File: config.mk
export PLATFORM = ihp-sg13g2
export DESIGN_NAME = vga_frame_grabber
export DESIGN_NICKNAME = d
export VERILOG_FILES = /design/src/rtl/vga_frame_grabber.sv
export SDC_FILE = /design/constraint.sdc
export NUM_CORES = 1
export LEC_CHECK = 0
export BUFFER_PORTS_ARGS = -buffer_cell sg13g2_buf_2
export CAP_MARGIN = 40
export CORE_MARGIN = 25
export CORE_UTILIZATION = 35
export CTS_CLUSTER_SIZE = 6
export DETAILED_ROUTE_END_ITERATION = 16
export GPL_TIMING_DRIVEN = 0
export SLEW_MARGIN = 20
export SYNTH_ARGS = -nofsm -noshare
export SYNTH_HDL_FRONTEND = slang
export SYNTH_SLANG_ARGS = --single-unit
File: constraint.sdc
create_clock -name clk -period 1.7 [get_ports clk]
set_input_delay 0.085 -clock clk [delete_from_list [all_inputs] [get_ports clk]]
set_output_delay 0.085 -clock clk [all_outputs]
set_load 0.02 [all_outputs]
File: src/rtl/vga_frame_grabber.sv
// vga_frame_grabber: captures one frame of active VGA pixels into a FIFO that a host drains
// through a four-register bus interface (CTRL / STATUS / DATA / COUNT).
module vga_frame_grabber #(
    parameter int unsigned COLOR_W      = 8,
    parameter int unsigned FIFO_DEPTH   = 16,
    parameter int unsigned FRAME_PIXELS = 307200
) (
    input  logic               clk,
    input  logic               reset,
    input  logic               chipselect,
    input  logic               read,
    input  logic               write,
    input  logic [1:0]         address,
    input  logic [31:0]        writedata,
    output logic [31:0]        readdata,
    input  logic [COLOR_W-1:0] pix_r,
    input  logic [COLOR_W-1:0] pix_g,
    input  logic [COLOR_W-1:0] pix_b,
    input  logic               pix_valid,
    input  logic               de,
    input  logic               vsync,
    output logic               busy,
    output logic               irq
);
    localparam int unsigned   PW        = 3 * COLOR_W;
    localparam int unsigned   AW        = $clog2(FIFO_DEPTH);
    localparam int unsigned   LW        = AW + 1;
    localparam logic [LW-1:0] FIFO_MAX  = LW'(FIFO_DEPTH);
    localparam logic [23:0]   FRAME_CNT = 24'(FRAME_PIXELS);

    typedef enum logic [1:0] {
        StIdle    = 2'd0,
        StWaitVs  = 2'd1,
        StCapture = 2'd2,
        StDone    = 2'd3
    } state_e;

    state_e        state_q, state_d;
    logic [1:0]    state_bits;

    logic          vsync_q;
    logic [23:0]   pix_count_q;
    logic          overflow_q, underflow_q, short_q, irq_q;
    logic [PW-1:0] mem_q [FIFO_DEPTH];
    logic [AW-1:0] wr_ptr_q, rd_ptr_q;
    logic [LW-1:0] level_q;

    logic          ctrl_wr, arm_req, abort_req, irq_clr_req, rd_acc, rd_data;
    logic          arm_ok, flush, frame_start, pix_in, frame_full, short_hit, done_entry;
    logic          fifo_empty, fifo_full, pop, push_ok, ovf_hit, udf_hit;
    logic [23:0]   count_inc;
    logic [PW-1:0] pix_word;
    logic [10:0]   level_ext;
    logic [31:0]   status;
    logic          unused_bits;

    assign ctrl_wr     = chipselect & write & (address == 2'd0);
    assign arm_req     = ctrl_wr & writedata[0];
    assign abort_req   = ctrl_wr & writedata[1];
    assign irq_clr_req = ctrl_wr & writedata[2];
    assign rd_acc      = chipselect & read;
    assign rd_data     = rd_acc & (address == 2'd2);

    // Abort beats arm; arm only takes effect from IDLE or DONE.
    assign arm_ok      = arm_req & ~abort_req & ((state_q == StIdle) | (state_q == StDone));
    assign flush       = abort_req | arm_ok;

    assign frame_start = vsync_q & ~vsync;
    assign pix_in      = (state_q == StCapture) & pix_valid & de & ~abort_req;
    assign count_inc   = pix_count_q + 24'd1;
    assign frame_full  = pix_in & (count_inc == FRAME_CNT);
    // A pixel that completes the frame takes precedence over a coincident vsync fall.
    assign short_hit   = (state_q == StCapture) & ~abort_req & frame_start & ~frame_full;
    assign done_entry  = frame_full | short_hit;

    assign fifo_empty  = (level_q == '0);
    assign fifo_full   = (level_q == FIFO_MAX);
    assign pop         = rd_data & ~fifo_empty & ~flush;
    // A pop in the same cycle frees the slot, so a full FIFO still accepts the push.
    assign push_ok     = pix_in & ~flush & (~fifo_full | pop);
    assign ovf_hit     = pix_in & fifo_full & ~pop;
    assign udf_hit     = rd_data & fifo_empty & ~flush;

    assign pix_word    = {pix_r, pix_g, pix_b};
    assign level_ext   = 11'(level_q);
    assign status      = {14'd0, level_ext[9:0], underflow_q, irq_q, short_q, overflow_q,
                          fifo_full, fifo_empty, state_bits};
    assign irq         = irq_q;
    assign unused_bits = ^{writedata[31:3], level_ext[10]};

    // State register.
    always_ff @(posedge clk) begin
        if (reset) begin
            state_q <= StIdle;
        end else begin
            state_q <= state_d;
        end
    end

    // Next-state logic.
    always_comb begin
        state_d = state_q;
        if (abort_req) begin
            state_d = StIdle;
        end else begin
            unique case (state_q)
                StIdle, StDone: if (arm_req)     state_d = StWaitVs;
                StWaitVs:       if (frame_start) state_d = StCapture;
                StCapture:      if (done_entry)  state_d = StDone;
                default:        state_d = StIdle;
            endcase
        end
    end

    // State-derived outputs.
    always_comb begin
        state_bits = state_q;
        busy       = (state_q == StWaitVs) | (state_q == StCapture);
    end

    // Capture datapath: vsync history, FIFO pointers/level, pixel count and sticky flags.
    always_ff @(posedge clk) begin
        if (reset) begin
            vsync_q     <= 1'b1;
            wr_ptr_q    <= '0;
            rd_ptr_q    <= '0;
            level_q     <= '0;
            pix_count_q <= '0;
            overflow_q  <= 1'b0;
            underflow_q <= 1'b0;
            short_q     <= 1'b0;
            irq_q       <= 1'b0;
        end else begin
            vsync_q <= vsync;

            if (flush) begin
                wr_ptr_q <= '0;
                rd_ptr_q <= '0;
                level_q  <= '0;
            end else begin
                if (push_ok) wr_ptr_q <= wr_ptr_q + AW'(1);
                if (pop)     rd_ptr_q <= rd_ptr_q + AW'(1);
                if (push_ok && !pop)      level_q <= level_q + LW'(1);
                else if (!push_ok && pop) level_q <= level_q - LW'(1);
            end

            if (arm_ok) begin
                pix_count_q <= '0;
                overflow_q  <= 1'b0;
                underflow_q <= 1'b0;
                short_q     <= 1'b0;
            end else begin
                if (pix_in)    pix_count_q <= count_inc;
                if (ovf_hit)   overflow_q  <= 1'b1;
                if (udf_hit)   underflow_q <= 1'b1;
                if (short_hit) short_q     <= 1'b1;
            end

            if (abort_req || arm_ok) irq_q <= 1'b0;
            else if (done_entry)     irq_q <= 1'b1;
            else if (irq_clr_req)    irq_q <= 1'b0;
        end
    end

    // FIFO storage; contents need no reset because the level gates every read.
    always_ff @(posedge clk) begin
        if (push_ok) mem_q[wr_ptr_q] <= pix_word;
    end

    // Registered read port: one cycle latency, held between accepted reads.
    always_ff @(posedge clk) begin
        if (reset) begin
            readdata <= '0;
        end else if (rd_acc) begin
            case (address)
                2'd0: readdata <= '0;
                2'd1: readdata <= status;
                2'd2: readdata <= pop ? 32'(mem_q[rd_ptr_q]) : 32'd0;
                2'd3: readdata <= {8'd0, pix_count_q};
            endcase
        end
    end

endmodule

Word level (Yosys, flattened, before mapping)
Memory sizes are Yosys's and may differ from the RTL's. A register that Yosys moved wholly into a read port is not among the register bits.
Index checks and enable logic that the tools add are counted.
{"block": "totals", "ramBits": 384, "wordCells": 95, "memories": 1, "regBits": 76}
{"block": "classes", "bitwise_logic": 37, "add_sub_neg": 5, "reduce_logical": 16, "eq_ne": 11, "mux": 14}
{"memory": "mem_q", "words": 16, "word_bits": 24, "read_ports": 1, "rd_ports_with_merged_regs": 1, "write_ports": 1, "line_no": "44", "rtl": "logic [PW-1:0] mem_q [FIFO_DEPTH];"}
{"cell": "32-bit one-hot mux with 4 select lines", "count": 1}
{"cell": "1-bit bitwise AND", "count": 25}
{"cell": "24-bit by 1-bit adder with 24-bit output, second input constant", "count": 1}
{"cell": "24-bit by 19-bit == test with 1-bit output, second input constant", "count": 1}
{"cell": "24-bit two-way mux", "count": 1}
{"cell": "5-bit two-way mux", "count": 2}
{"cell": "2-bit OR reduction", "count": 5}
{"cell": "4-bit by 1-bit adder with 4-bit output, second input constant", "count": 2}
{"cell": "2-bit == test, second input constant", "count": 4}
{"cell": "4-bit two-way mux", "count": 2}
{"cell": "1-bit NOT", "count": 7}
{"cell": "2-bit two-way mux", "count": 3}
{"cell": "2-bit inequality test, second input constant", "count": 3}
{"cell": "2-bit one-hot mux with 3 select lines", "count": 1}
{"cell": "5-bit by 1-bit adder with 5-bit output, second input constant", "count": 1}
{"cell": "5-bit == test, second input constant", "count": 1}
{"cell": "5-bit logical NOT", "count": 1}
{"cell": "1-bit OR", "count": 5}
{"cell": "5-bit by 1-bit subtractor with 5-bit output, second input constant", "count": 1}
{"cell": "2-bit by 1-bit == test with 1-bit output, second input constant", "count": 2}
{"cell": "2-bit logical NOT", "count": 2}
{"cell": "1-bit two-way mux", "count": 4}
{"cell": "2-bit nonzero test", "count": 2}
{"cell": "3-bit AND reduction", "count": 1}
{"cell": "3 further kinds", "count": 5}

Logic depth before layout (Yosys ltp)
Gate-level depths: netlist (run 1).
{"block": "logic_depth", "depth_word": 15, "mapped_depth": 12, "mapped_depth_nobuf": 6}

Worst setup path before layout (run 1)
No wires, ideal clock.
{"block": "synth_path", "path_type": "register to register", "from": "register state_q[1], in the netlist state_bits[1]", "to": "memory mem_q[13][10] (netlist name)", "t_required_ns": 1.578, "period_less_slack_ns": 1.481, "n_path_buf": 6, "stages_incl_launch_ff": 12, "t_arrival_ns": 1.359, "setup_slack_ns": 0.219, "path_cell_list": "dfrbpq_1 > buf_8 > nor2b_1 > buf_2 > and3_2 > buf_8 > and3_2 > buf_4 > and4_1 > buf_8 > buf_8 > mux2_1"}
{"block": "synth_between", "elab_chain_cells": 10, "elab_cells_between_ends": 16, "classes_between": "eq/ne (2); mux (2); bitwise (11); reduce/logical (1)"}
{"element": "start, declared", "line_no": "38", "rtl": "state_e state_q, state_d;"}
{"element": "start signal, assigned", "line_no": "94", "rtl": "state_q <= StIdle;"}
{"element": "start signal, assigned", "line_no": "96", "rtl": "state_q <= state_d;"}
{"element": "2-bit == test or 2-bit logical NOT (tied branches)", "line_no": "65", "rtl": "assign arm_ok = arm_req & ~abort_req & ((state_q == StIdle) | (state_q == StDone));"}
{"element": "1-bit OR", "line_no": "65"}
{"element": "1-bit bitwise AND", "line_no": "65"}
{"element": "1-bit OR", "line_no": "66", "rtl": "assign flush = abort_req | arm_ok;"}
{"element": "1-bit NOT", "line_no": "78, 80"}
{"element": "1-bit bitwise AND", "line_no": "78", "rtl": "assign pop = rd_data & ~fifo_empty & ~flush;"}
{"element": "1-bit OR", "line_no": "80", "rtl": "assign push_ok = pix_in & ~flush & (~fifo_full | pop);"}
{"element": "1-bit bitwise AND (*)", "line_no": "80"}
{"element": "1-bit two-way mux (*)", "line_no": "167", "rtl": "if (push_ok) mem_q[wr_ptr_q] <= pix_word;"}
{"element": "1-bit two-way mux (not written as such) (*)", "line_no": "167"}
{"element": "end, declared", "line_no": "44"}
Every way passes the cells marked *; elsewhere a longest branch is shown, timed or not.

Worst setup path in the final report (run 1)
{"block": "layout_path", "from": "register level_q[3]", "to": "register readdata[14]"}
{"block": "layout_between", "elab_chain_cells": 6}
{"element": "start, declared", "line_no": "46", "rtl": "logic [LW-1:0] level_q;"}
{"element": "start signal, assigned", "line_no": "143", "rtl": "if (push_ok && !pop) level_q <= level_q + LW'(1);"}
{"element": "start signal, assigned", "line_no": "144", "rtl": "else if (!push_ok && pop) level_q <= level_q - LW'(1);"}
{"element": "5-bit logical NOT", "line_no": "76", "rtl": "assign fifo_empty = (level_q == '0);"}
{"element": "1-bit NOT", "line_no": "78"}
{"element": "1-bit bitwise AND (2 in a row)", "line_no": "78"}
{"element": "24-bit two-way mux", "line_no": "178", "rtl": "2'd2: readdata <= pop ? 32'(mem_q[rd_ptr_q]) : 32'd0;"}
{"element": "32-bit one-hot mux with 4 select lines", "line_no": "175", "rtl": "case (address)"}
{"element": "end signal, assigned", "line_no": "177", "rtl": "2'd1: readdata <= status;"}
{"element": "end signal, assigned", "line_no": "178"}
{"element": "end signal, assigned", "line_no": "179", "rtl": "2'd3: readdata <= {8'd0, pix_count_q};"}
{"element": "end, declared", "line_no": "15", "rtl": "output logic [31:0] readdata,"}
No other way between the ends. The select of a mux whose other input is x is not followed.
A chain may end at the register's enable or synchronous reset.

==> out/qor.csv, run 1 <==
metric;value;unit
min_path_cells;2;
clk_pin_slew;0.02;ns
finalMaxSlewViolations;0;
path_class;reg -> reg;
drc;0;
crit_chain;buf_2 -> nor4_2 -> buf_1 -> nor2b_2 -> nor2_2 -> buf_4 -> buf_2 -> buf_4 -> buf_2 -> a221oi_1 -> nor3_1;
drv_cap;0;
yosys_warnings;1;
drt_wl_total;83.5;mm
core_area;114000;µm²
grtUsageTotal;7.16;%
r2r_cells;11;
fin_nets;2388;
max_freq;0.614;GHz
fin_skew;0.0102;ns
synth_ff_type;dfrbpq_1;
cts_tree;done;
ant_nets;0;
ys_ff_latch;456;
cpPeakStageDelay;0.21;ns
status;complete, but fails checks;
drtIter0Drc;619;
ys_seq_area_share;55.8;%
root_buffer;buf_16;
grt_overflow_total;0;
die_y;388;µm
slew_headroom;89.8;%
grt_pass1_vias;14800;
path_max_fanout;8;
synthMostInstantiatedCell;dfrbpq_1;
critPathArrivalTime;1.82;ns
synth_common_cells;dfrbpq_1 (456), mux2_1 (407), buf_1 (107), mux4_1 (107), nor2_1 (71);
area_growth;27.3;%
clk_latency;0.33;ns
numPortBuffers;34;
final_hold_viol_count;0;
post-route-period-util;95.8;%
drv_fanout;1;
initial_utilization;35.3;%
cts_sinks;456;
first_pass_iters;5;
io_pins;100;
synth_top_area_share;55.8;%
synthCells;1546;
antenna_found_initial;2;
setup_viol_count_final;0;
synth_cell_types;38;
cts_inserted_buffers;93;
syn_area_per_cell;25.9;µm²
wl_per_cell;35.9;µm
violations;max-fanout violations;
drive_gt1_share;14.0;%
path_buf_inv;6;
viasPerCell;5.94;
startpoint_type;register;
die_w;388;µm
n_antenna_cell;0;
setup-tns-final;0;ns
grt_pass1_wl;121;mm
slowest_stage;nor4_2;
min_path_type;in -> reg;
finalCriticalPeriod;1.63;ns
vias;13800;
cpMostUsedCell;buf_2;
hold_ws;0.0444;ns
gp_congestion;0.461;
dp_hpwl;62.9;mm
synth_area_leaders;dfrbpq_1 (56%), mux2_1 (18%), mux4_1 (10%);
crit_family;buffers and inverters;
peakVddDrop;11.1;mV
cts_max_level;4;
grt_setup_unrepaired;yes;
leakage;4320;nW
cts_max_path_buffers;3;
power;27.2;mW
rows;89;
worst_pin_slew;0.255;ns
required;1.90;ns
grt_max_degree;17;
taps;0;
synth_top_area_cell;dfrbpq_1;
end_kind;register;
die-area;151000;µm²
powerDensity;534;nW/µm²
cp.depth;11;
netlist_area;40100;µm²
==> cells in the final DEF (no fill, tap or decap), types with 5 or more instances in the layout <==
cell type	netlist	routed
a21o_1	5	5
a21oi_1	31	31
a221oi_1	24	24
and2_1	7	7
and3_1	5	5
buf_1	107	209
buf_16	10	122
buf_2	25	60
buf_4	32	48
buf_8	30	74
dfrbpq_1	456	455
dlygate4sd3_1	0	7
inv_1	12	12
mux2_1	407	407
mux4_1	107	107
nand2_1	37	37
nand3_1	16	16
nand4_1	21	21
nor2_1	71	71
nor2b_1	17	16
nor3_1	36	34
nor3_2	3	5
nor4_2	3	5
o21ai_1	22	22
tiehi	1	456
tielo	1	8
xnor2_1	17	17
xor2_1	12	12
==> per-stage QoR <==
step	util [%]	instances	instance area, µm²	setup WS [ns]
after CTS	44.3	2274	50300	-0.00000133
after global placement	38.5	2042	43700	-0.248
final	44.9	2324	51000	0.0714
after floorplan	-	2008	43400	0.219
after global routing	44.9	2324	51000	-0.0172
after detailed placement	39.2	2152	44500	-1.46
==> per-layer routing <==
metal / vias to the layer above / routed length [µm] / part of all wire [%] / track usage [%]
Metal1: 7175 / - / - / -
Metal2: 6440 / 45300 / 54 / 17.8
Metal3: 188 / 36800 / 44 / 11.4
Metal4: 6 / 1400 / 1.7 / 0.0560
Metal5: - / 31 / 0.037 / 0
==> area by class of cell <==
cell class	instances	area (µm²)
sequential	456	22300
buffer	198	2840
timing repair buffer	225	2910
clock buffer	97	4400
fill	6262	62500
inverter	12	65.3
multi-input combinational	872	15000
tie	464	3370
==> registers in the layout (all words and copies together), names as in the netlist, named ones only <==
name and cells:
mem_q 384, level_q 5, pix_count_q 24, vsync_q 1
state_bits 2, wr_ptr_q 4, rd_ptr_q 4, short_q 1
irq 1, overflow_q 1, readdata 24, underflow_q 1
==> repair_timing <==
item	4_1_cts	5_1_grt
gates cloned	0	0
endpoints found under the hold margin	13	0
hold buffers	7	0
setup buffers	20	54
endpoints found under the setup margin	341	291
pin swaps	19	25
gates resized for setup	180	46
==> power by group <==
part	switching, mW	internal, mW
logic	0.409	0.229
registers	0.0314	14.7
clock network	3.62	8.26
==> final timing paths <==
kind / end / slack, ns / from
worst min-delay path: mem_q[10][19]$_DFFE_PP_ / 0.04 / pix_r[3]
worst max-delay path: readdata[14]$_SDFFE_PP0P_ / 0.07 / level_q[3]$_SDFFE_PP0P_
worst min register to register: overflow_q$_SDFFE_PP0P_ / 0.29 / overflow_q$_SDFFE_PP0P_
worst max register to register: readdata[14]$_SDFFE_PP0P_ / 0.07 / level_q[3]$_SDFFE_PP0P_
==> cells by family (layout without fill, tap and decap cells) <==
| family | Yosys count | count (layout) | share of synthesized area, % |
|---|---|---|---|
| AO/OA/AOI/OAI | 83 | 83 | 2.26 |
| XOR/XNOR | 29 | 29 | 1.05 |
| buffers and inverters | 216 | 532 | 6.73 |
| flip-flops | 456 | 456 | 55.8 |
| multiplexers | 514 | 514 | 28.6 |
| other | 2 | 464 | 0.0362 |
| AND/OR/NAND/NOR | 246 | 246 | 5.55 |
Note: power is estimated with default switching activity, not from simulation.
==> run 2: changes to the inputs <==
--- a/config.mk
+++ b/config.mk
@@ -6,4 +6,5 @@
 export NUM_CORES = 1
 export LEC_CHECK = 0
+export ABC_AREA = 1
 export BUFFER_PORTS_ARGS = -buffer_cell sg13g2_buf_2
 export CAP_MARGIN = 40
==> constraint.sdc (replaced) <==
create_clock -name clk -period 1.7 [get_ports clk]
set_input_delay 0.255 -clock clk [delete_from_list [all_inputs] [get_ports clk]]
set_output_delay 0.255 -clock clk [all_outputs]
set_load 0.02 [all_outputs]
==> out/qor.csv, run 2 <==
metric;value;unit;change
taps;0;;unchanged
regMostFlops;mem_q;;unchanged
drv_fanout;1;;unchanged
final_util;49.4;%;was 44.9%
fin_nets;3553;;was 2388
critPathArrivalTime;1.99;ns;was 1.82 ns
violations;max-fanout violations, negative setup slack;;was max-fanout violations
place_area;45100;µm²;was 44500 µm²
rows;88;;was 89
clk_latency;0.34;ns;was 0.33 ns
synth_top_area_cell;dfrbpq_1;;unchanged
path_class;reg -> reg;;unchanged
worst_pin_slew;0.360;ns;was 0.255 ns
post-route-period-util;106;%;was 95.8%
slew_headroom;85.7;%;was 89.8%
drv_cap;0;;unchanged
synthMostInstantiatedCell;o21ai_1;;was dfrbpq_1
core_area;112000;µm²;was 114000 µm²
netlist_area;39700;µm²;was 40100 µm²
drive_gt1_share;14.9;%;was 14.0%
yosys_warnings;1;;unchanged
ys_ff_latch;456;;unchanged
root_buffer;buf_16;;unchanged
grt_pass1_wl;162;mm;was 121 mm
synth_cell_types;32;;was 38
grt_setup_unrepaired;yes;;unchanged
synth_common_cells;o21ai_1 (566), nand2_1 (493), dfrbpq_1 (456);;was dfrbpq_1 (456), mux2_1 (407), buf_1 (107), mux4_1 (107), nor2_1 (71)
leakage;3970;nW;was 4320 nW
fin_ws;-0.100;ns;was 0.0714 ns
required;1.89;ns;was 1.90 ns
cts_max_path_buffers;3;;unchanged
grt_overflow_total;0;;unchanged
syn_area_per_cell;15.6;µm²;was 25.9 µm²
min_path_type;in -> reg;;unchanged
mostFrequentLayoutCells;o21ai_1 (566), nand2_1 (464), tiehi (456), dfrbpq_1 (445), a21oi_1 (281);;was tiehi (456), dfrbpq_1 (455), mux2_1 (407), buf_1 (209), buf_16 (122)
ant_nets;0;;unchanged
reg_top3;mem_q x384, pix_count_q x24, readdata x24;;unchanged
synthCells;2543;;was 1546
end_kind;register;;unchanged
drc;0;;unchanged
status;complete, but fails checks;;unchanged
cts_inserted_buffers;93;;unchanged
finalMaxSlewViolations;0;;unchanged
cts_sinks;456;;unchanged
wl_metal4;10.8;mm;was 1.40 mm
synth_top_area_share;56.2;%;was 55.8%
viasPerCell;6.15;;was 5.94
crit_chain;nor2_2 -> nand3b_1 -> buf_8 -> nor2_2 -> inv_2 -> nor2b_2 -> buf_8 -> nand3_1 -> buf_2 -> buf_8 -> buf_16 -> buf_16 -> buf_16 -> o21ai_1;;was buf_2 -> nor4_2 -> buf_1 -> nor2b_2 -> nor2_2 -> buf_4 -> buf_2 -> buf_4 -> buf_2 -> a221oi_1 -> nor3_1
metal2Wirelength;56.9;mm;was 45.3 mm
ys_seq_area_share;56.2;%;was 55.8%
grt_pass1_vias;20000;;was 14.8k
grt_max_degree;17;;unchanged
die_w;387;µm;was 388 µm
numPortBuffers;62;;was 34
powerDensity;503;nW/µm²;was 534 nW/µm²
drtIter0Drc;1855;;was 619
cts_tree;done;;unchanged
cts_max_level;4;;unchanged
vias;21500;;was 13.8k
final_hold_viol_count;0;;unchanged
path_max_fanout;8;;unchanged
clk_pin_slew;0.02;ns;about the same
finalCriticalPeriod;1.80;ns;was 1.63 ns
cpPeakStageDelay;0.21;ns;about the same
drt_wl_total;119;mm;was 83.5 mm
max_freq;0.555;GHz;was 0.614 GHz
final_cell_area;55300;µm²;was 51000 µm²
io_pins;100;;unchanged
first_pass_iters;5;;unchanged
dp_hpwl;91.1;mm;was 62.9 mm
peakVddDrop;21.5;mV;was 11.1 mV
gp_congestion;0.491;;was 0.461
power;27.8;mW;was 27.2 mW
antenna_found_initial;0;;was 2
setup_viol_count_final;125;;was 0
largest_register_ffs;384;;unchanged
wl_per_cell;34.2;µm;was 35.9 µm
synth_area_leaders;dfrbpq_1 (56%), o21ai_1 (13%), nand2_1 (9.0%);;was dfrbpq_1 (56%), mux2_1 (18%), mux4_1 (10%)
final_common_cell;o21ai_1;;was tiehi
die-area;150000;µm²;was 151000 µm²
die_y;387;µm;was 388 µm
slowest_stage;dfrbpq_1;;was nor4_2
dr_wl_metal3;51.3;mm;was 36.8 mm
initial_utilization;35.5;%;was 35.3%
fin_skew;0.0114;ns;was 0.0102 ns
startpoint_type;register;;unchanged
area_growth;39.1;%;was 27.3%
synth_ff_type;dfrbpq_1;;unchanged
hold_ws;0.119;ns;was 0.0444 ns
grtUsageTotal;9.76;%;was 7.16%
-- run 2: cell count changes after synthesis, moves of 25 or more --
cell	previous run	this run
mux2_1	407	0
mux4_1	107	0
inv_1	12	213
o21ai_1	22	566
nand2_1	37	493
a21oi_1	31	282
nand3_1	16	123
buf_8	30	3
buf_1	107	168
nor2_1	71	46
-- run 2: per-stage QoR --
stage,std cells,TNS [ns],worst slack (ns)
3_3_place_gp,3067,-38.78,-0.332
6_report,3490,-4.23,-0.100
4_1_cts,3389,-0.189,-0.0314
5_1_grt,3489,-26.59,-0.200
3_5_place_dp,3266,-154.37,-0.665
2_1_floorplan,3005,0,0.250
-- run 2: cells by family after synthesis --
logic type      after synthesis  share of synthesized area, %
xor+xnor                      6                         0.219
simple gates                741                          14.8
other cells                   2                        0.0365
buf+inv                     453                          8.06
compound gates              885                          20.7
flops                       456                          56.2
-- run 2: path summary, 6_finish.rpt --
kind / startpoint / to / slack, ns / depth (start not counted)
setup / recovery: state_bits[0]$_SDFFE_PP0P_ / mem_q[1][13]$_DFFE_PP_ / -0.10 / 14
hold reg to reg: mem_q[0][18]$_DFFE_PP_ / mem_q[0][18]$_DFFE_PP_ / 0.28 / 2
setup reg to reg: state_bits[0]$_SDFFE_PP0P_ / mem_q[1][13]$_DFFE_PP_ / -0.10 / 14
hold / removal: vsync / vsync_q$_SDFF_PP1_ / 0.12 / 3
-- run 2: what timing repair did --
action	in CTS	in global routing
pin swaps	27	37
hold buffers	0	0
setup endpoints to repair	385	374
setup buffers	30	108
gates resized for setup	246	390
-- run 2: metal layers --
metal	vias to the layer above	track usage [%]	part of all wire, %
Metal5	-	0.0638	0.33
Metal1	10300	-	-
Metal4	33	0.968	9.1
Metal2	10000	23.1	48
Metal3	1073	15.7	43
-- run 2: critical path, delay by kind of cell, from the launching register on --
kind | cells | cell delay (ns)
compound gates | 1 | 0.10
buf+inv | 8 | 0.78
flops | 1 | 0.21
simple gates | 5 | 0.58
-- run 2: where the power goes --
| part | total [mW] | internal, mW | switching (mW) |
|---|---|---|---|
| Combinational | 0.935 | 0.256 | 0.678 |
| Clock | 12.0 | 8.27 | 3.74 |
| Sequential | 14.9 | 14.8 | 0.0673 |
| Total | 27.8 | 23.3 | 4.48 |
-- run 2: final cells by class --
type                       instances  area [µm²]
tie                              464        3370
buffer                           227        3370
multi-input combinational       1632       14300
timing repair buffer             396        6240
clock buffer                      97        4400
sequential                       456       22400
antenna                            1        5.44
fill                            6176       56700
inverter                         217        1210
